==> src/rtl/cpu_pkg.sv <==
// Shared CPU definitions: ALU codes, funct fields, ALUOp encoding
// and the ID/EX control bundle.
package cpu_pkg;

  localparam logic [3:0] ALU_AND = 4'b0000;
  localparam logic [3:0] ALU_OR  = 4'b0001;
  localparam logic [3:0] ALU_ADD = 4'b0010;
  localparam logic [3:0] ALU_SUB = 4'b0110;
  localparam logic [3:0] ALU_SLT = 4'b0111;

  localparam logic [5:0] FUNCT_ADD = 6'h20;
  localparam logic [5:0] FUNCT_SUB = 6'h22;
  localparam logic [5:0] FUNCT_AND = 6'h24;
  localparam logic [5:0] FUNCT_OR  = 6'h25;
  localparam logic [5:0] FUNCT_SLT = 6'h2A;

  typedef enum logic [1:0] {
    ALUOP_ADD   = 2'b00,
    ALUOP_SUB   = 2'b01,
    ALUOP_RTYPE = 2'b10,
    ALUOP_RSVD  = 2'b11
  } alu_op_e;

  typedef struct packed {
    logic       valid;
    logic       alu_src;
    logic       reg_write;
    logic       mem_read;
    logic       mem_write;
    logic       mem_to_reg;
    logic       illegal;
    logic [3:0] alu_code;
  } id_ex_ctrl_t;

  localparam id_ex_ctrl_t CTRL_BUBBLE = '{
    valid:      1'b0,
    alu_src:    1'b0,
    reg_write:  1'b0,
    mem_read:   1'b0,
    mem_write:  1'b0,
    mem_to_reg: 1'b0,
    illegal:    1'b0,
    alu_code:   ALU_ADD
  };

endpackage

==> src/rtl/alu_control.sv <==
// ALUOp/funct to 4-bit ALU operation decoder.
// Unknown R-type funct falls back to add and raises illegal.
module alu_control
  import cpu_pkg::*;
(
  input  logic [1:0] alu_op,
  input  logic [5:0] funct,
  output logic [3:0] alu_code,
  output logic       illegal
);

  always_comb begin
    alu_code = ALU_ADD;
    illegal  = 1'b0;
    unique case (1'b1)
      alu_op == ALUOP_SUB: alu_code = ALU_SUB;
      alu_op == ALUOP_RTYPE: begin
        unique case (funct)
          FUNCT_ADD: alu_code = ALU_ADD;
          FUNCT_SUB: alu_code = ALU_SUB;
          FUNCT_AND: alu_code = ALU_AND;
          FUNCT_OR:  alu_code = ALU_OR;
          FUNCT_SLT: alu_code = ALU_SLT;
          default:   illegal  = 1'b1;
        endcase
      end
      default: ;
    endcase
  end

endmodule

==> src/rtl/id_ex_stage.sv <==
// ID/EX pipeline register with ALU decode and load-use detection.
// ID_EX_FORWARDING_EN enables EX/MEM and MEM/WB operand forwarding.
module id_ex_stage
  import cpu_pkg::*;
#(
  parameter int W  = 32,
  parameter int RW = 5
) (
  input  logic          clk,
  input  logic          rst_n,
  input  logic          stall,
  input  logic          flush,
  input  logic          id_valid,
  input  logic [W-1:0]  id_rs_data,
  input  logic [W-1:0]  id_rt_data,
  input  logic [W-1:0]  id_imm,
  input  logic [RW-1:0] id_rs,
  input  logic [RW-1:0] id_rt,
  input  logic [RW-1:0] id_rd,
  input  logic [1:0]    id_alu_op,
  input  logic [5:0]    id_funct,
  input  logic          id_alu_src,
  input  logic          id_reg_dst,
  input  logic          id_reg_write,
  input  logic          id_mem_read,
  input  logic          id_mem_write,
  input  logic          id_mem_to_reg,
  input  logic          exmem_reg_write,
  input  logic [RW-1:0] exmem_rd,
  input  logic [W-1:0]  exmem_result,
  input  logic          memwb_reg_write,
  input  logic [RW-1:0] memwb_rd,
  input  logic [W-1:0]  memwb_result,
  output logic          hazard_stall,
  output logic          ex_valid,
  output logic [W-1:0]  A,
  output logic [W-1:0]  B,
  output logic [3:0]    ALU_operation,
  output logic [W-1:0]  ex_store_data,
  output logic [RW-1:0] ex_dest,
  output logic          ex_reg_write,
  output logic          ex_mem_read,
  output logic          ex_mem_write,
  output logic          ex_mem_to_reg,
  output logic          illegal_funct
);

  id_ex_ctrl_t   ctrl_q;
  id_ex_ctrl_t   ctrl_d;
  logic [W-1:0]  rs_data_q;
  logic [W-1:0]  rt_data_q;
  logic [W-1:0]  imm_q;
  logic [RW-1:0] rs_q;
  logic [RW-1:0] rt_q;
  logic [RW-1:0] dest_q;
  logic [3:0]    dec_code;
  logic          dec_illegal;
  logic [W-1:0]  rs_fwd;
  logic [W-1:0]  rt_fwd;
  logic          rs_hit_ex;
  logic          rt_hit_ex;
  logic          load_use;

  function automatic logic hit(
    input logic          we,
    input logic [RW-1:0] rd,
    input logic [RW-1:0] idx
  );
    return we && (rd != '0) && (rd == idx);
  endfunction

  alu_control u_alu_control (
    .alu_op   (id_alu_op),
    .funct    (id_funct),
    .alu_code (dec_code),
    .illegal  (dec_illegal)
  );

  always_comb begin
    ctrl_d = '{
      valid:      1'b1,
      alu_src:    id_alu_src,
      reg_write:  id_reg_write,
      mem_read:   id_mem_read,
      mem_write:  id_mem_write,
      mem_to_reg: id_mem_to_reg,
      illegal:    dec_illegal,
      alu_code:   dec_code
    };
  end

  assign rs_hit_ex = hit(1'b1, dest_q, id_rs);
  assign rt_hit_ex = hit(1'b1, dest_q, id_rt);
  assign load_use  = ctrl_q.valid & ctrl_q.mem_read
                   & (rs_hit_ex | (rt_hit_ex & ~id_alu_src));

`ifdef ID_EX_FORWARDING_EN
  // EX/MEM is the younger producer, so it is checked first.
  always_comb begin
    if (hit(exmem_reg_write, exmem_rd, rs_q))
      rs_fwd = exmem_result;
    else if (hit(memwb_reg_write, memwb_rd, rs_q))
      rs_fwd = memwb_result;
    else
      rs_fwd = rs_data_q;
  end

  always_comb begin
    if (hit(exmem_reg_write, exmem_rd, rt_q))
      rt_fwd = exmem_result;
    else if (hit(memwb_reg_write, memwb_rd, rt_q))
      rt_fwd = memwb_result;
    else
      rt_fwd = rt_data_q;
  end

  assign hazard_stall = id_valid & load_use;
`else
  logic ex_raw;
  logic mem_raw;
  logic unused_fwd;

  assign rs_fwd = rs_data_q;
  assign rt_fwd = rt_data_q;

  // Without bypass paths every in-flight producer must drain first.
  assign ex_raw  = ctrl_q.valid & ctrl_q.reg_write
                 & (rs_hit_ex | rt_hit_ex);
  assign mem_raw = hit(exmem_reg_write, exmem_rd, id_rs)
                 | hit(exmem_reg_write, exmem_rd, id_rt);

  assign hazard_stall = id_valid & (load_use | ex_raw | mem_raw);

  assign unused_fwd = ^{exmem_result, memwb_reg_write,
                        memwb_rd, memwb_result, rs_q, rt_q};
`endif

  always_ff @(posedge clk) begin
    if (!rst_n || flush) begin
      ctrl_q    <= CTRL_BUBBLE;
      rs_data_q <= '0;
      rt_data_q <= '0;
      imm_q     <= '0;
      rs_q      <= '0;
      rt_q      <= '0;
      dest_q    <= '0;
    end else if (!stall) begin
      if (hazard_stall || !id_valid) begin
        ctrl_q    <= CTRL_BUBBLE;
        rs_data_q <= '0;
        rt_data_q <= '0;
        imm_q     <= '0;
        rs_q      <= '0;
        rt_q      <= '0;
        dest_q    <= '0;
      end else begin
        ctrl_q    <= ctrl_d;
        rs_data_q <= id_rs_data;
        rt_data_q <= id_rt_data;
        imm_q     <= id_imm;
        rs_q      <= id_rs;
        rt_q      <= id_rt;
        dest_q    <= id_reg_dst ? id_rd : id_rt;
      end
    end
  end

  assign ex_valid      = ctrl_q.valid;
  assign A             = rs_fwd;
  assign B             = ctrl_q.alu_src ? imm_q : rt_fwd;
  assign ALU_operation = ctrl_q.alu_code;
  assign ex_store_data = rt_fwd;
  assign ex_dest       = dest_q;
  assign ex_reg_write  = ctrl_q.reg_write;
  assign ex_mem_read   = ctrl_q.mem_read;
  assign ex_mem_write  = ctrl_q.mem_write;
  assign ex_mem_to_reg = ctrl_q.mem_to_reg;
  assign illegal_funct = ctrl_q.illegal;

endmodule

==> config.mk <==
export PLATFORM = ihp-sg13g2
export DESIGN_NAME = id_ex_stage
export DESIGN_NICKNAME = d
export VERILOG_FILES = /design/src/rtl/cpu_pkg.sv /design/src/rtl/alu_control.sv /design/src/rtl/id_ex_stage.sv
export SDC_FILE = /design/constraint.sdc
export NUM_CORES = 1
export LEC_CHECK = 0
export BUFFER_PORTS_ARGS = -buffer_cell sg13g2_buf_2
export CAP_MARGIN = 10
export CORE_MARGIN = 20
export CORE_UTILIZATION = 40
export CTS_CLUSTER_SIZE = 8
export DETAILED_ROUTE_END_ITERATION = 16
export PLACE_DENSITY = 0.78
export SYNTH_ARGS = -nofsm -noshare
export SYNTH_HDL_FRONTEND = slang
export SYNTH_SLANG_ARGS = --single-unit
==> constraint.sdc <==
create_clock -name clk -period 1.5 [get_ports clk]
set_clock_uncertainty 0.1 [all_clocks]
set_input_delay 0.075 -clock clk [delete_from_list [all_inputs] [get_ports clk]]
set_output_delay 0.075 -clock clk [all_outputs]
set_load 0.01 [all_outputs]
Word level (Yosys, flattened, before mapping)
Index checks and enable logic that the tools add are counted.
{ "word_totals": {"mem_bits_ro": 0, "in_bits": 206, "reg_bits": 112, "latchBits": 0, "out_inout_bits": 112, "mem_bits_rw": 0, "memories": 0, "elab_cells": 58} }
{ "classes": {"n_mul": 0, "eq_ne": 11, "shifts": 0, "n_lt_le_gt_ge": 0, "n_reduce_logical": 12, "n_mux": 11, "div_mod_pow": 0, "add_sub_neg": 0, "bitwise": 12} }
{ "op_table": {"columns": ["cell", "n"], "rows": [
  ["$mux W32", 4],
  ["$eq A6 B6 Y1 const B", 5],
  ["$eq A5 B5 Y1", 4],
  ["$pmux W3 S4", 1],
  ["$mux W11", 1],
  ["$mux W5", 2],
  ["$reduce_bool A5 Y1", 2],
  ["$and A1 B1 Y1", 6],
  ["$pmux W3 S2", 1],
  ["$logic_and A1 B1 Y1", 5],
  ["$or A1 B1 Y1", 5],
  ["$reduce_or A5 Y1", 1],
  ["$eq A2 B1 Y1 const B", 1],
  ["$eq A2 B2 Y1 const B", 1],
  ["$logic_not A1 Y1", 2],
  ["$logic_or A1 B1 Y1", 2],
  ["$mux W1", 2],
  ["$not A1 Y1", 1]
]} }

Longest topological paths before layout
Gate-level depths: netlist of the first run.
{ "logic_depth": {"word_depth": 10, "depth_mapped": 8, "depth_no_buf": 6} }

By module
A second synthesis of the first run with hierarchy kept.
{ "hier_totals": {"cells_unflattened": 471, "area_unflattened_um2": 9935.6} }
{ "by_module_without_submodules": {"columns": ["mod", "cells_each", "seq_area_each_um2", "instances", "area_per_inst_um2"], "rows": [
  ["id_ex_stage", 452, 5486.7, 1, 9765.0],
  ["alu_control", 19, 0.0, 1, 170.6]
]} }

Worst setup path after synthesis of the first run
No wires, ideal clock.
{ "synth_path": {"path_kind": "reg-to-reg", "startpoint": "register dest_q[1] (netlist: ex_dest[1])", "endpoint": "register rs_data_q[0] (netlist: A[0])", "required_ns": 1.281, "path_slack_ns": 0.206, "arrival_time_ns": 1.075, "stages_incl_launch_ff": 9, "setup_time_ns": 0.119, "synth_period_minus_slack_ns": 1.294, "path_buffers": 2, "cell_sequence": "dfrbpq_1 xor2_1 nor4_2 a22oi_1 nor3_2 nor3_2 buf_16 buf_16 a21o_1"} }
{ "synth_via": {"elab_chain_cells": 10, "elab_cells_between_ends": 15, "cone_classes": "eq/ne (2); mux (1); bitwise (8); reduce/logical (4)"} }
{ "synth_lines": {"columns": ["element", "line_no", "source"], "rows": [
  ["start, declared", "id_ex_stage.sv:55", "logic [RW-1:0] dest_q;"],
  ["start signal, assigned", "id_ex_stage.sv:163", "dest_q <= id_reg_dst ? id_rd : id_rt;"],
  ["$eq A5 B5 Y1 or $reduce_bool A5 Y1 (tied branches)", "id_ex_stage.sv:69", "return we && (rd != '0) && (rd == idx);"],
  ["$logic_and A1 B1 Y1", "id_ex_stage.sv:69", null],
  ["$and A1 B1 Y1", "id_ex_stage.sv:95", "& (rs_hit_ex | (rt_hit_ex & ~id_alu_src));"],
  ["$or A1 B1 Y1", "id_ex_stage.sv:95", null],
  ["$and A1 B1 Y1", "id_ex_stage.sv:95", null],
  ["$or A1 B1 Y1 (*) (2 in a row)", "id_ex_stage.sv:132", "assign hazard_stall = id_valid & (load_use | ex_raw | mem_raw);"],
  ["$and A1 B1 Y1 (*)", "id_ex_stage.sv:132", null],
  ["$logic_or A1 B1 Y1 (*)", "id_ex_stage.sv:148", "if (hazard_stall || !id_valid) begin"],
  ["$mux W32 (*)", "id_ex_stage.sv:148", null],
  ["end signal, assigned", "id_ex_stage.sv:158", "rs_data_q <= id_rs_data;"],
  ["end, declared", "id_ex_stage.sv:50", "logic [W-1:0] rs_data_q;"]
]} }
Mark *: on every way between the ends. The rest lies on a longest branch, timed or not.
A chain may end at the register's enable or synchronous reset.

Worst setup path in the final report of the first run
{ "layout_path": {"startpoint": "register dest_q[2] (netlist: ex_dest[2])", "endpoint": "register rs_data_q[14] (netlist: A[14])"} }
The elaborated chain is that of the path after synthesis.

==> results of run 1 <==
-- cell usage in the layout, fill, tap and decap left out, types with 6 or more instances in the layout --
master,synthesis,final
nor3_1,6,6
buf_1,21,32
dfrbpq_1,111,106
buf_16,11,16
buf_8,0,13
xor2_1,16,16
a21o_1,110,110
dlygate4sd3_1,0,114
buf_2,2,257
and2_1,111,111
tiehi,1,111
inv_1,6,7
mux2_1,37,37
-- path summary, 6_finish.rpt --
kind,start,to,slack [ns],cells past startpoint
worst min register to register,ALU_operation[1]$_SDFFE_PP1N_,ALU_operation[1]$_SDFFE_PP1N_,0.22,2
worst max-delay path,ex_dest[2]$_SDFFE_PP0N_,A[14]$_SDFFE_PP0N_,0.09,9
worst max register to register,ex_dest[2]$_SDFFE_PP0N_,A[14]$_SDFFE_PP0N_,0.09,9
worst min-delay path,id_rt[1],ex_dest[1]$_SDFFE_PP0N_,0.02,3
-- critical path, delay by kind of cell (launching register included) --
| family | cells | cell delay, ns |
|---|---|---|
| and+or+nand+nor | 3 | 0.35 |
| buffers and inverters | 3 | 0.29 |
| AOI/OAI and AO/OA | 2 | 0.23 |
| DFF | 1 | 0.21 |
| xor gates and xnor gates | 1 | 0.12 |
-- stage by stage --
| step | util [%] | power (mW) | setup slack (ns) | hold slack [ns] |
|---|---|---|---|---|
| 6_report | 65.4 | 7.13 | 0.0852 | 0.0205 |
| 5_1_grt | 65.4 | 7.33 | 0.00293 | 0.00111 |
| 4_1_cts | 65.3 | 7.16 | 0.00754 | 0.00311 |
| 3_5_place_dp | 54.2 | 4.53 | 0.0190 | 0.163 |
| 3_3_place_gp | 54.2 | 4.52 | 0.0228 | 0.162 |
| 2_1_floorplan | - | 4.32 | 0.206 | 0.0992 |
-- repair_timing --
action / in CTS / in global routing
gates resized for setup: 0 / 7
hold endpoints to repair: 110 / 0
setup buffers: 0 / 3
hold buffers: 114 / 0
setup endpoints to repair: 0 / 69
-- power by group --
| part | switching, mW | internal [mW] |
|---|---|---|
| logic | 0.227 | 0.375 |
| clock network | 0.832 | 1.60 |
| registers | 0.0254 | 4.08 |
-- cell type report --
class,instances,area [um^2]
Clock buffer,17,749
Clock inverter,1,5.44
Fill cell,1051,8180
Inverter,6,32.7
Multi-Input combinational cell,312,3720
Sequential cell,111,5450
Tie cell,112,813
Timing Repair Buffer,415,4710
-- metal layers --
| metal | wire (um) | part of all wire [%] | vias up |
|---|---|---|---|
| Metal4 | 530 | 1.9 | 0 |
| Metal3 | 11900 | 43 | 95 |
| Metal5 | 0 | 0 | - |
| Metal2 | 15400 | 55 | 2282 |
| Metal1 | - | - | 2570 |
-- cell families after synthesis --
| kind of cell | Yosys count | synth area share (%) |
|---|---|---|
| and+or+nand+nor | 136 | 12.9 |
| AOI/OAI and AO/OA | 119 | 15.1 |
| DFF | 111 | 55.1 |
| buffers and inverters | 40 | 7.11 |
| muxes | 37 | 6.80 |
| xor gates and xnor gates | 20 | 2.94 |
| other | 2 | 0.147 |
==> metrics.cfg, run 1 <==
[synth]
netlist.area_leader.share_pct=55.1
synth_common_cells=and2_1 (111), dfrbpq_1 (111), a21o_1 (110)
syn_area_per_cell_um2=21.2
syn-cell-area_um2=9870
synth.ff_latch_count=111
synth_cell_types=26
ys_warn_count=1
yosys-top-cells-area=dfrbpq_1 (55%), a21o_1 (14%), and2_1 (10%)
syn_inst=465
yosys_most_used_dff=dfrbpq_1
synth_top_area_cell=dfrbpq_1
yosysSeqAreaShare_pct=55.1

[timing]
tns_ns=0
fin_crit_sh_pct=94.3
fmax_mhz=707
tightestPinTransition_ns=0.244
fin_crit_ns=1.41
fanout_violations=1
drv_slew=0
rsz0062_at_grt=false
hold_viol_final=0
relSlewSlack_pct=90.3
setup_viol=0

[worst_setup_path]
crit_path_end_kind=register
crit_chain=xor2_1 > nor4_2 > a22oi_1 > nor3_2 > nor3_2 > buf_8 > buf_8 > buf_2 > a21o_1
worstPathMaxFanout=8
worstPathArrival_ns=1.49
start_kind=register
timing_worst_setup_path_type=register to register
cpMaxStageDelayCell=dfrbpq_2
cpPeakStageDelay_ns=0.21
required_ns=1.58

[outcome]
outcome=finished with violations
violations=max-fanout violations

[drt]
wire_per_inst_um=28.5
detailroute.via_count=4947
drtIter0Drc=212
drt-pass1-iter-count=4
drt-total-wl_um=27800
antenna_left=0
vias_per_cell=5.08
post-route-drc-count=0

[floorplan]
die_area_um2=38900
initial_utilization_pct=41.7
die_w_um=197
io_pins=318
core_um2=23700
taps=0
fp-row-count=40
die_h_um=197

[hold_path]
min_path_type=primary input to register

[clocking]
cts_max_level=4
clk_pin_slew_worst_paths_ns=0.03
clockRootBuffer=buf_8
cts_sinks=111
clk_latency_ns=0.29
clockBufferDepth=2
cts_buffers=17
cts_tree=done

[pwr]
irDropWorstVdd_mv=5.88
cellPowerDensity_nw_per_um2=461
p_leak_nw=665

[place]
place_congestion=0.615
io_buffers=246
post-dp-hpwl_um=19600
dpl_cell_area_um2=12800
dpl.cell_count=839

[cells_and_area]
drive_above_1_share_pct=30.2
syn_to_final_growth_pct=56.7
stdcell_count=974
final_area_um2=15500
antennaDiodeCount=0
finalNetCount=1181

[global_route]
antenna_found_initial=0
grt_overflow=0
grt_pass1_wl_um=40900
metal2_usage_pct=24.8
grt_busiest_layer=Metal2
grt_pass1_vias=5367
grt_max_degree=17
use_metal3_pct=14.2
gr-usage-metal4_pct=0
grt_use_total_pct=9.44

[run]
cap_violations=0

Note: power is estimated with default switching activity, not from simulation.
==> run 2: changes to the inputs <==
--- a/config.mk
+++ b/config.mk
@@ -11,7 +11,7 @@
 export CORE_UTILIZATION = 40
 export CTS_CLUSTER_SIZE = 8
 export DETAILED_ROUTE_END_ITERATION = 16
-export PLACE_DENSITY = 0.78
+export PLACE_DENSITY = 0.77
 export SYNTH_ARGS = -nofsm -noshare
 export SYNTH_HDL_FRONTEND = slang
 export SYNTH_SLANG_ARGS = --single-unit
==> metrics.cfg, run 2 (synthesized netlist as in run 1, its figures left out) <==
[worst_setup_path]
worstPathMaxFanout=8
timing_worst_setup_path_type=register to register
crit_path_end_kind=register
start_kind=register
worstPathArrival_ns=1.50
required_ns=1.58

[cells_and_area]
syn_to_final_growth_pct=55.9
antennaDiodeCount=0
finalNetCount=1182
mostFrequentLayoutCell=buf_2
final_cell_mix=buf_2 (256), dlygate4sd3_1 (115), tiehi (111), and2_1 (111), a21o_1 (110)
stdcell_count=975
drive_above_1_share_pct=29.9

[drt]
drt-pass1-iter-count=4
post-route-drc-count=0
drt-total-wl_um=27700
wire_per_inst_um=28.5
wl_metal2_um=15400
antenna_left=0
detailroute.via_count=4995
metal4_length_um=677
dr_wl_metal3_um=11600
drtIter0Drc=276
vias_per_cell=5.12

[floorplan]
taps=0
die_h_um=197
die_w_um=197
io_pins=318
initial_utilization_pct=41.7
core_um2=23700
die_area_um2=38900
fp-row-count=40

[place]
dpl.cell_count=836
io_buffers=246
post-dp-hpwl_um=19300
place_ws_ns=-0.0283
place_congestion=0.620

[global_route]
grt_overflow=0
antenna_found_initial=0
grt_use_total_pct=9.38
grt_max_degree=17
grt_pass1_wl_um=40600
grt_pass1_vias=5379

[run]
cap_violations=0

[timing]
fin_crit_ns=1.42
tightestPinTransition_ns=0.242
relSlewSlack_pct=90.4
setup_viol=0
fin_ws_ns=0.0781
fanout_violations=1
tns_ns=0
drv_slew=0
fmax_mhz=703
hold_viol_final=0
hold_ws_ns=0.0203
rsz0062_at_grt=false
fin_crit_sh_pct=94.8

[clocking]
clockBufferDepth=2
clk_latency_ns=0.30
clk_pin_slew_worst_paths_ns=0.03
cts_buffers=17
cts_sinks=111
cts_tree=done
cts_max_level=4
clockRootBuffer=buf_8

[pwr]
cellPowerDensity_nw_per_um2=463
p_leak_nw=665
irDropWorstVdd_mv=10.1
totalPowerFinal_mw=7.13

[hold_path]
min_path_type=primary input to register

[outcome]
outcome=finished with violations
violations=max-fanout violations

-- run 2: cell count changes in the layout (fill, tap and decap cells not counted), sizes merged --
| cell | change |
|---|---|
| dlygate4sd3 | +1 |
-- run 2: layer usage --
| metal | up-vias | track usage [%] | share of wire, % |
|---|---|---|---|
| Metal5 | - | 0 | 0 |
| Metal3 | 104 | 14.0 | 42 |
| Metal1 | 2576 | - | - |
| Metal2 | 2315 | 24.5 | 56 |
| Metal4 | 0 | 0.262 | 2.4 |
-- run 2: final cells by class --
class                   instances  area (um^2)
inverters                       6         32.7
flip-flops and latches        111         5450
clock buffers                  17          749
repair buffers                416         4630
clock inverters                 1         5.44
multi-input cells             312         3720
fillers                      1068         8260
tie cells                     112          813
-- run 2: worst max-delay path, stage by stage (launching register included) --
cell and delay [ns]:
dfrbpq_2 0.19, xor2_1 0.12, nor4_2 0.15, a22oi_1 0.11, nor3_2 0.15, nor3_2 0.06, buf_8 0.09, buf_8 0.08
buf_2 0.11, a21o_1 0.14
-- run 2: timing repair --
item                                    in CTS  in global routing
endpoints found under the setup margin       8                 97
hold endpoints to repair                   109                  0
pin swaps                                    0                  5
resized for setup                            3                 17
setup buffers                                0                  6
hold buffers                               115                  0
-- run 2: final timing paths --
kind,startpoint,end,slack (ns),cells past startpoint
setup / recovery,ex_dest[2]$_SDFFE_PP0N_,A[11]$_SDFFE_PP0N_,0.08,9
hold / removal,id_rt[2],ex_dest[2]$_SDFFE_PP0N_,0.02,3
setup reg to reg,ex_dest[2]$_SDFFE_PP0N_,A[11]$_SDFFE_PP0N_,0.08,9
hold reg to reg,ALU_operation[1]$_SDFFE_PP1N_,ALU_operation[1]$_SDFFE_PP1N_,0.21,2
-- run 2: power by group --
group          switching (mW)  internal, mW  total, mW
clock network           0.835          1.60       2.43
logic                   0.224         0.368      0.592
registers              0.0253          4.08       4.10
total                    1.08          6.04       7.13
-- run 2: metrics by stage --
stage	instance area, um^2	util [%]
floorplan	10700	-
global placement	12600	53.4
detailed placement	12600	53.4
CTS	15300	64.6
global route	15400	65.1
finish	15400	65.1
==> run 3: changes to the inputs <==
--- a/config.mk
+++ b/config.mk
@@ -11,6 +11,7 @@
 export CORE_UTILIZATION = 40
 export CTS_CLUSTER_SIZE = 8
 export DETAILED_ROUTE_END_ITERATION = 16
+export HOLD_SLACK_MARGIN = 0.06
 export PLACE_DENSITY = 0.77
 export SYNTH_ARGS = -nofsm -noshare
 export SYNTH_HDL_FRONTEND = slang
==> metrics.cfg, run 3 (synthesized netlist as in run 1, its figures left out) <==
[global_route]
grt_use_total_pct=9.53
antenna_found_initial=0
grt_overflow=0
grt_max_degree=17
grt_pass1_wl_um=41200
grt_pass1_vias=5436

[cells_and_area]
syn_to_final_growth_pct=57.2
fill_cells=1059
final_area_um2=15500
drive_above_1_share_pct=29.7
post-route-util_pct=65.6
final_cell_mix=buf_2 (258), dlygate4sd3_1 (123), tiehi (111), and2_1 (111), a21o_1 (110)
antennaDiodeCount=0
stdcell_count=983
finalNetCount=1190
mostFrequentLayoutCell=buf_2

[timing]
tightestPinTransition_ns=0.268
fin_ws_ns=0.0665
fanout_violations=1
fin_crit_sh_pct=95.6
fin_crit_ns=1.43
drv_slew=0
relSlewSlack_pct=89.3
setup_viol=0
hold_viol_final=0
fmax_mhz=698

[worst_setup_path]
worstPathMaxFanout=8
crit_path_end_kind=register
start_kind=register
worstPathArrival_ns=1.51
cpPeakStageDelay_ns=0.20
timing_worst_setup_path_type=register to register
crit_chain=xor2_1 > nor4_2 > a22oi_1 > nor3_2 > nor3_2 > buf_8 > buf_8 > buf_2 > a21o_1
cpMaxStageDelayCell=dfrbpq_2
required_ns=1.58

[pwr]
p_comb_share_pct=8.5
totalPowerFinal_mw=7.14
cellPowerDensity_nw_per_um2=460
sw_frac_of_total_pct=15.2
power.switching_mw=1.08
internal-power_mw=6.06
p_clk_share_pct=34.0
power_frac_seq_pct=57.5
irDropWorstVdd_mv=10.2
p_leak_nw=659

[floorplan]
die_area_um2=38900
taps=0
die_h_um=197
initial_utilization_pct=41.7
core_um2=23700
die_w_um=197
io_pins=318
fp-row-count=40

[clocking]
clockRootBuffer=buf_8
cts_buffers=17
cts_max_level=4
cts_sinks=111
cts_tree=done
clk_latency_ns=0.30
clk_pin_slew_worst_paths_ns=0.03
clockBufferDepth=2

[place]
dpl.cell_count=836
post-dp-hpwl_um=19300
io_buffers=246
place_ws_ns=-0.0283
dpl_cell_area_um2=12600
place_congestion=0.620

[drt]
drt-pass1-iter-count=4
drt-total-wl_um=28100
drtIter0Drc=271
post-route-drc-count=0
vias_per_cell=5.10
antenna_left=0
detailroute.via_count=5015
wire_per_inst_um=28.6

[outcome]
outcome=finished with violations
violations=max-fanout violations

[hold_path]
min_path_type=primary input to register

[run]
cap_violations=0

[run 3: area by class of cell]
cell class / count / area [um^2] / area share (%)
inverter: 6 / 32.7 / 0.210
clock inverter: 1 / 5.44 / 0.0351
multi-input combinational: 312 / 3730 / 24.0
tie: 112 / 813 / 5.24
clock buffer: 17 / 749 / 4.83
sequential: 111 / 5450 / 35.1
timing repair buffer: 424 / 4750 / 30.6
[run 3: path summary, 6_finish.rpt]
| path | startpoint | endpoint | slack, ns | cells past startpoint |
|---|---|---|---|---|
| worst max-delay path | ex_dest[0]$_SDFFE_PP0N_ | A[11]$_SDFFE_PP0N_ | 0.07 | 9 |
| worst min-delay path | stall | ALU_operation[1]$_SDFFE_PP1N_ | 0.07 | 3 |
| worst max register to register | ex_dest[0]$_SDFFE_PP0N_ | A[11]$_SDFFE_PP0N_ | 0.07 | 9 |
| worst min register to register | ALU_operation[1]$_SDFFE_PP1N_ | ALU_operation[1]$_SDFFE_PP1N_ | 0.21 | 2 |
[run 3: power groups by stage]
stage,sequential [mW],combinational [mW],clock (mW)
2_1_floorplan,4.14,0.185,0
3_5_place_dp,4.14,0.375,0
6_report,4.10,0.607,2.43
4_1_cts,4.10,0.579,2.49
3_3_place_gp,4.14,0.369,0
5_1_grt,4.10,0.652,2.57
[run 3: per-stage QoR]
stage | hold WS [ns] | setup TNS, ns
final | 0.0698 | 0
after global routing | 0.0956 | -0.0464
after CTS | 0.0755 | -0.0193
after detailed placement | 0.164 | -0.132
after global placement | 0.162 | -0.0288
after floorplan | 0.0992 | 0
[run 3: repair_timing]
action,4_1_cts,5_1_grt
setup buffers,0,6
hold buffers,124,0
pin swaps,0,5
setup endpoints to repair,8,99
hold endpoints to repair,110,0
gates resized for setup,3,15
[run 3: layer usage]
metal	wire, um	global-route usage (%)	up-vias	part of all wire, %
Metal3	11700	14.2	106	42
Metal4	697	0.262	0	2.5
Metal2	15700	24.9	2319	56
Metal5	0	0	-	0
Metal1	-	-	2590	-
[run 3: worst max-delay path: cells and delay by family, from the launching register on]
kind                   cells  cell delay (ns)
AO/OA/AOI/OAI              2             0.25
AND/OR/NAND/NOR            3             0.37
flip-flops                 1             0.20
XOR/XNOR                   1             0.12
buffers and inverters      3             0.28
